==> src/rtl/mskstate_shares_serializer.sv <==
// mskstate_shares_serializer: reorders a bit-interleaved masked state into share-major
// order and streams it out as BUS_W-bit words with valid/ready handshaking.
// Optional macro MSKSER_ZEROIZE_EN wipes each buffer word once it has been accepted.
module mskstate_shares_serializer #(
    parameter int Nbits = 128,
    parameter int d     = 2,
    parameter int BUS_W = 32
) (
    input  logic               clk,
    input  logic               rst,
    input  logic [d*Nbits-1:0] state_in,
    input  logic               state_valid,
    output logic               state_ready,
    output logic [BUS_W-1:0]   dout,
    output logic               dout_valid,
    input  logic               dout_ready,
    output logic               dout_last
);
    localparam int W  = d * Nbits / BUS_W;
    localparam int CW = W > 1 ? $clog2(W) : 1;

    typedef enum logic {IDLE, SEND} state_t;

    state_t                  state;
    logic [CW-1:0]           cnt;
    logic [W-1:0][BUS_W-1:0] words;
    logic [d*Nbits-1:0]      reordered;
    logic                    last;

    // Share i occupies bits [i*Nbits +: Nbits]; its bit b sits at the MSB end of group b.
    for (genvar i = 0; i < d; i++) begin : g_share
        for (genvar b = 0; b < Nbits; b++) begin : g_bit
            assign reordered[i*Nbits+b] = state_in[b*d+d-i-1];
        end
    end

    assign last        = cnt == CW'(W - 1);
    assign state_ready = state == IDLE;
    assign dout_valid  = state == SEND;
    assign dout_last   = dout_valid && last;
`ifdef MSKSER_ZEROIZE_EN
    assign dout        = dout_valid ? words[cnt] : '0;
`else
    assign dout        = words[cnt];
`endif

    // Load on handshake, then step through the words one accept at a time.
    always_ff @(posedge clk or posedge rst) begin
        if (rst) begin
            state <= IDLE;
            cnt   <= '0;
            words <= '0;
        end else if (state == IDLE) begin
            if (state_valid) begin
                words <= reordered;
                cnt   <= '0;
                state <= SEND;
            end
        end else if (dout_ready) begin
`ifdef MSKSER_ZEROIZE_EN
            words[cnt] <= '0;
`endif
            cnt   <= last ? '0 : cnt + CW'(1);
            state <= last ? IDLE : SEND;
        end
    end
endmodule

==> config.mk <==
export PLATFORM = ihp-sg13g2
export DESIGN_NAME = mskstate_shares_serializer
export DESIGN_NICKNAME = d
export VERILOG_FILES = /design/src/rtl/mskstate_shares_serializer.sv
export SDC_FILE = /design/constraint.sdc
export NUM_CORES = 1
export LEC_CHECK = 0
export BUFFER_PORTS_ARGS = -buffer_cell sg13g2_buf_2
export CAP_MARGIN = 20
export CORE_MARGIN = 18
export CORE_UTILIZATION = 45
export CTS_BUF_LIST = sg13g2_buf_8
export DETAILED_ROUTE_END_ITERATION = 12
export PLACE_DENSITY = 0.79
export SLEW_MARGIN = 15
export SYNTH_ARGS = -nofsm -noshare
export SYNTH_HDL_FRONTEND = slang
export SYNTH_SLANG_ARGS = --single-unit
==> constraint.sdc <==
create_clock -name clk -period 8.3 [get_ports clk]
set_input_delay 2.49 -clock clk [delete_from_list [all_inputs] [get_ports clk]]
set_output_delay 2.49 -clock clk [all_outputs]
set_load 0.005 [all_outputs]
# Word-level counts from Yosys, hierarchy flattened
# Cells that the tools add are included.
[totals]
ff_bits = 260
inputBits = 260
output_inout_bits = 35
wordCells = 29
[classes]
n_addsub = 1
order_cmp = 1
eq_ne = 2
muxes = 10
n_bitwise = 1
reduce_logical = 4
[op_table]
columns = ["op", "count"]
rows = [
  ["$bmux W32 S3", 1],
  ["$mux W32", 1],
  ["$mux W3", 4],
  ["$lt A3 B4 Y1 const B", 1],
  ["$mux W1", 4],
  ["$reduce_and A2 Y1", 2],
  ["$add A3 B1 Y3 const B", 1],
  ["$eq A3 B3 Y1 const B", 1],
  ["$ne A2 B2 Y1 const B", 1],
  ["$reduce_bool A2 Y1", 1],
  ["$logic_and A1 B1 Y1", 1],
  ["$not A1 Y1", 1],
]

# Longest topological paths before layout
# Gate-level depths: netlist (run 1).
[logic_depth]
word_depth = 4
mapped_depth = 6
depth_no_buf = 3

# Least setup slack after synthesis (run 1)
# OpenSTA, ideal clock, no wires.
[synth_timing]
path_kind = "register to output"
startpoint = "reg cnt[2]"
endpoint = "out dout[15]"
arrival_time_ns = 0.737
t_required_ns = 5.810
setup_slack_ns = 5.073
path_stages_with_launch = 5
n_path_buf = 2
cell_sequence = "dfrbpq_1 buf_16 buf_8 mux4_1 mux2_1"
[synth_between]
elab_chain_len = 2
[synth_rtl]
columns = ["item", "line_no", "rtl"]
rows = [
  ["from (decl)", "25", "logic [CW-1:0] cnt;"],
  ["from (signal assigned)", "63", "cnt <= last ? '0 : cnt + CW'(1);"],
  ["$bmux W32 S3", "44", "assign dout = words[cnt];"],
  ["$mux W32 (implied by the code)", "44", ""],
  ["to (decl)", "14", "output logic [BUS_W-1:0] dout,"],
]
# Every way passes these cells. The select of a mux whose other input is x is not followed.

# Final worst setup path (run 1)
[layout_timing]
startpoint = "reg cnt[2]"
endpoint = "out dout[5]"
# The elaborated chain is that of the path after synthesis.

==> reports/metrics.cfg, run 1 <==
[layout]
nNetsFinal = 1337
drive_gt1_frac = 0.319
area_growth_syn_to_layout_pct = 13.0
post-route-util = 0.518
diodes = 0

[clock_tree]
max-clock-path-buffers = 3
cts-root-buf = buf_8
cts_setup_buffers = 0
cts_resized = 0
h-tree-depth = 3
cts_tree = built
clk_pin_slew_ns = 0.03
cts.sink_count = 260
clock_latency_ns = 0.27
postCtsHoldBufs = 0
cts_buffers = 42

[critical_path]
cp-start-kind = flop
worstPathCellList = buf_1 > buf_1 > buf_1 > buf_1 > mux4_1 > mux2_1 > buf_2
r2r_end = words[203]
r2r_cells = 8
worstPathArrival_ns = 2.39
cp_common_cell = buf_1
crit_path_end_kind = primary output
crit_slowest_cell = buf_1
rrSetupSlack_ns = 6.19
cp_max_fo = 8
required_ns = 5.81
max_stage_delay_ns = 0.37
timing.rr.start = dout_valid
worstSetupPathType = reg2out

[routing]
via_count = 6985
drcViolationCount = 0
drt_iter0_drc = 180
via_per_inst = 6.44
first_pass_iters = 4
ant_nets = 0
wl_per_cell_um = 37.9
wirelength_mm = 41.1

[synth]
yosysTopAreaCell = dfrbpq_1
synth.ff_latch_count = 260
syn_inst = 679
synth.avg_cell_area_um2 = 32.9
synth_nets = 939
yosysSeqAreaShare = 0.571
yosys_warnings = 1
synth_cell_types = 18
synthTopCellsByArea = dfrbpq_1, mux2_1, mux4_1, buf_16, buf_8
syn_area_mm2 = 0.0223
synth_top_area_share = 0.571

[grt]
metal3_usage = 0.143
grt_pass1_vias = 8110
grtUsageTotal = 0.0789
grt_max_degree = 9
antenna_found_initial = 0
grt_pass1_wl_mm = 61.0
grtUsagemetal2 = 0.175
grtUsagemetal4 = 0
grt.busiest_layer = Metal2
overflow = 0

[placed_design]
port_buffers = 294
post-dp-hpwl_mm = 33.2
gp_congestion = 0.583

[floorplanning]
taps = 0
dieWidth_um = 259
row_count = 58
die_y_um = 259
die_area_mm2 = 0.0669
core_area_mm2 = 0.0487
start_util = 0.458
top_level_ports = 295

[sta]
hold_ws_ns = 0.316
drv_fanout = 0
finalHoldViolCount = 0
min_period_ns = 4.88
worstMarginPinSlew_ns = 0.355
slew_headroom = 0.859
max_freq_ghz = 0.205
finalSetupTns_ns = 0
rsz0062_at_grt = no
fin_crit_sh = 0.588
finClkSkew_ns = 0.00435
setup_viol = 0
slew_violations = 0

[power_and_ir_drop]
p_per_area_mw_per_mm2 = 199
leakage_nw = 1670
ir_drop_uv = 2440
p_comb_frac = 0.294
seqPwrFrac = 0.556
p_switching_mw = 1.03
swShare = 0.205
p_int_mw = 3.99
clkPwrFrac = 0.150

[worst_hold_path]
holdPathEnd = words[76]
hold_class = reg2reg
hold_path_depth = 1
min-delay-start = words[76]

[outcome]
status = complete, no violations

[job]
maxCapViolCount = 0

==> synth_stat cells <==
master,n
and4_1,1
buf_4,6
dfrbpq_1,260
o21ai_1,3
mux2_1,288
inv_4,1
buf_2,2
nand3_1,4
inv_1,2
a21o_1,1
xor2_1,2
buf_8,11
xnor2_1,1
buf_16,30
nand4_1,1
nor2_2,1
nand2_1,1
mux4_1,64
==> metal layers <==
layer | wire length (um) | part of all wire
Metal2 | 20400 | 0.50
Metal3 | 20600 | 0.50
Metal4 | 91 | 0.0022
Metal5 | 0 | 0
==> sequential cells by signal, summed over array words and instances (netlist names) <==
name and flops:
cnt 3, dout_valid 1, words 256
==> through the flow <==
stage	cells	power, mW	setup slack, ns	area [um2]
after floorplan	679	4.06	1.21	22300
after CTS	1085	5.04	3.36	25200
final	1085	5.02	3.42	25200
after global placement	1033	4.26	3.72	24000
after detailed placement	1033	4.29	3.69	24000
after global routing	1085	5.24	3.22	25200
==> critical path, delay by kind of cell, from the launching register on <==
family | cells | cell delay [ns]
flops | 1 | 0.28
mux | 2 | 0.45
buf+inv | 5 | 1.39
==> kinds of logic (layout without fill, tap and decap cells) <==
group	after synthesis	after routing	synth area share
multiplexers	352	352	0.343
flip-flops	260	260	0.571
buffers and inverters	52	458	0.0783
AND/OR/NAND/NOR	8	8	0.00358
AO/OA/AOI/OAI	4	4	0.00179
XOR/XNOR	3	3	0.00195
==> cell type report <==
type / count / area, um2
Fill cell: 2480 / 23500
Sequential cell: 260 / 12700
Multi-Input combinational cell: 367 / 7830
Timing Repair Buffer: 403 / 3460
Clock buffer: 49 / 1160
Inverter: 3 / 21.8
Clock inverter: 3 / 18.1
==> worst max path at each step <==
| stage | slack, ns | startpoint | to | cells past startpoint |
|---|---|---|---|---|
| after global placement | 3.72 | cnt[2] | dout[10] | 7 |
| final | 3.42 | cnt[2] | dout[5] | 7 |
| after detailed placement | 3.69 | cnt[2] | dout[5] | 7 |
| after global routing | 3.22 | cnt[2] | dout[5] | 7 |
| after floorplan | 1.21 | rst | cnt[0] | 1 |
| after CTS | 3.36 | cnt[2] | dout[5] | 7 |
==> layout by cell type, fill, tap and decap left out <==
master,count
buf_2,294
mux2_1,288
dfrbpq_1,260
buf_1,109
mux4_1,64
buf_8,49
inv_1,4
nand3_1,4
o21ai_1,3
xor2_1,2
inv_4,1
nor2_2,1
and4_1,1
nand4_1,1
a21o_1,1
xnor2_1,1
nand2_1,1
inv_2,1
==> power by group through the flow <==
| stage | logic (mW) | registers [mW] | clock network, mW |
|---|---|---|---|
| floorplan | 1.32 | 2.74 | 0 |
| global placement | 1.46 | 2.80 | 0 |
| detailed placement | 1.47 | 2.81 | 0 |
| CTS | 1.49 | 2.80 | 0.758 |
| global route | 1.58 | 2.85 | 0.807 |
| finish | 1.48 | 2.79 | 0.752 |
Note: power is estimated with default switching activity, not from simulation.
==> inputs of run 2 (changes only) <==
--- a/config.mk
+++ b/config.mk
@@ -11,7 +11,7 @@
 export CORE_UTILIZATION = 45
 export CTS_BUF_LIST = sg13g2_buf_8
 export DETAILED_ROUTE_END_ITERATION = 12
-export PLACE_DENSITY = 0.79
+export PLACE_DENSITY = 0.82
 export SLEW_MARGIN = 15
 export SYNTH_ARGS = -nofsm -noshare
 export SYNTH_HDL_FRONTEND = slang
==> constraint.sdc (replaced) <==
create_clock -name clk -period 4.49 [get_ports clk]
set_input_delay 1.347 -clock clk [delete_from_list [all_inputs] [get_ports clk]]
set_output_delay 1.347 -clock clk [all_outputs]
set_load 0.005 [all_outputs]
==> reports/metrics.cfg, run 2 (synthesis results as in run 1) <==
[power_and_ir_drop]
leakage_nw = 1670
p_per_area_mw_per_mm2 = 368
ir_drop_uv = 2640

[worst_hold_path]
hold_class = reg2reg
holdPathEnd = words[198]
hold_path_depth = 1
min-delay-start = words[198]

[grt]
overflow = 0
grtUsageTotal = 0.0811
grt_max_degree = 9
grt_pass1_wl_mm = 62.5
grt_pass1_vias = 8248
antenna_found_initial = 0

[sta]
min_period_ns = 3.13
finalWorstSetupSlack_ns = 1.36
finalSetupTns_ns = 0
setup_viol = 0
finalHoldViolCount = 0
max_freq_ghz = 0.319
slew_violations = 0
fin_crit_sh = 0.697
worstMarginPinSlew_ns = 0.338
drv_fanout = 0
finClkSkew_ns = 0.00789
rsz0062_at_grt = no
slew_headroom = 0.865

[floorplanning]
start_util = 0.458
dieWidth_um = 259
taps = 0
row_count = 58
top_level_ports = 295
core_area_mm2 = 0.0487
die_y_um = 259
die_area_mm2 = 0.0669

[placed_design]
dpl_worst_slack_ns = 1.61
gp_congestion = 0.592
placed_cells = 1037
post-dp-hpwl_mm = 34.0
port_buffers = 294

[clock_tree]
cts_setup_buffers = 0
cts-root-buf = buf_8
h-tree-depth = 3
cts.sink_count = 260
max-clock-path-buffers = 3
clk_pin_slew_ns = 0.03
cts_tree = built
clock_latency_ns = 0.29
cts_buffers = 42
cts_resized = 0
postCtsHoldBufs = 0

[layout]
drive_gt1_frac = 0.322
layout_commonest_cell = buf_2
area_growth_syn_to_layout_pct = 13.2
largest-register = words
diodes = 0
post-route-util = 0.518
final_cells = 1087
nNetsFinal = 1341
largest_reg_flops = 256
mostFrequentLayoutCells = buf_2, mux2_1, dfrbpq_1, buf_1, mux4_1

[critical_path]
rrSetupSlack_ns = 2.95
cp-start-kind = flop
timing.rr.start = dout_valid
required_ns = 3.14
r2r_cells = 6
startpoint = cnt[2]
worstPathArrival_ns = 1.78
r2r_end = words[34]
cp_max_fo = 8
crit_path_end_kind = primary output
worstSetupPathType = reg2out

[routing]
wl_metal2_mm = 21.8
drcViolationCount = 0
via_per_inst = 6.41
wl_per_cell_um = 38.8
drt_iter0_drc = 287
via_count = 6972
routed-wl-metal3_mm = 20.1
ant_nets = 0
wirelength_mm = 42.2
first_pass_iters = 4
dr_wl_metal4_um = 247

[outcome]
status = complete, no violations

[job]
maxCapViolCount = 0

==> run 2: changes by cell type in the layout (fill, tap and decap cells not counted) <==
cell   change
inv_1      -3
buf_2      +2
buf_1      +1
buf_4      +1
inv_4      +1
==> run 2: worst max-delay path, cell delays in order, from the launching register on <==
cell      delay [ns]
dfrbpq_1        0.39
buf_4           0.27
buf_1           0.31
mux4_1          0.31
mux2_1          0.14
buf_2           0.09
==> run 2: metal layers <==
| metal | GRT usage | part of all wire |
|---|---|---|
| Metal5 | 0 | 0 |
| Metal4 | 0 | 0.0058 |
| Metal3 | 0.139 | 0.48 |
| Metal2 | 0.190 | 0.52 |
==> run 2: report_power, final <==
part / internal (mW) / switching, mW
logic: 1.83 / 0.910
registers: 4.74 / 0.423
clock network: 0.805 / 0.592
==> run 2: stage by stage <==
| step | cell area, um2 | hold WS (ns) | power, mW |
|---|---|---|---|
| 6_report | 25300 | 0.316 | 9.30 |
| 5_1_grt | 25300 | 0.326 | 9.71 |
| 4_1_cts | 25300 | 0.319 | 9.36 |
| 3_5_place_dp | 24100 | 0.309 | 7.95 |
| 3_3_place_gp | 24100 | 0.308 | 7.88 |
| 2_1_floorplan | 22300 | 0.298 | 7.48 |
==> run 2: area by class of cell <==
type,instances,area [um2]
timing repair buffer,407,3500
sequential,260,12700
fill,2456,23500
multi-input combinational,367,7830
inverter,3,23.6
clock inverter,1,10.9
clock buffer,49,1160
==> run 2: worst max-delay path by stage <==
stage	end	slack, ns	cells past startpoint
global placement	dout[2]	1.63	5
finish	dout[4]	1.36	5
global route	dout[3]	1.19	5
CTS	dout[6]	1.28	5
detailed placement	dout[6]	1.61	5
floorplan	cnt[0]	0.71	1
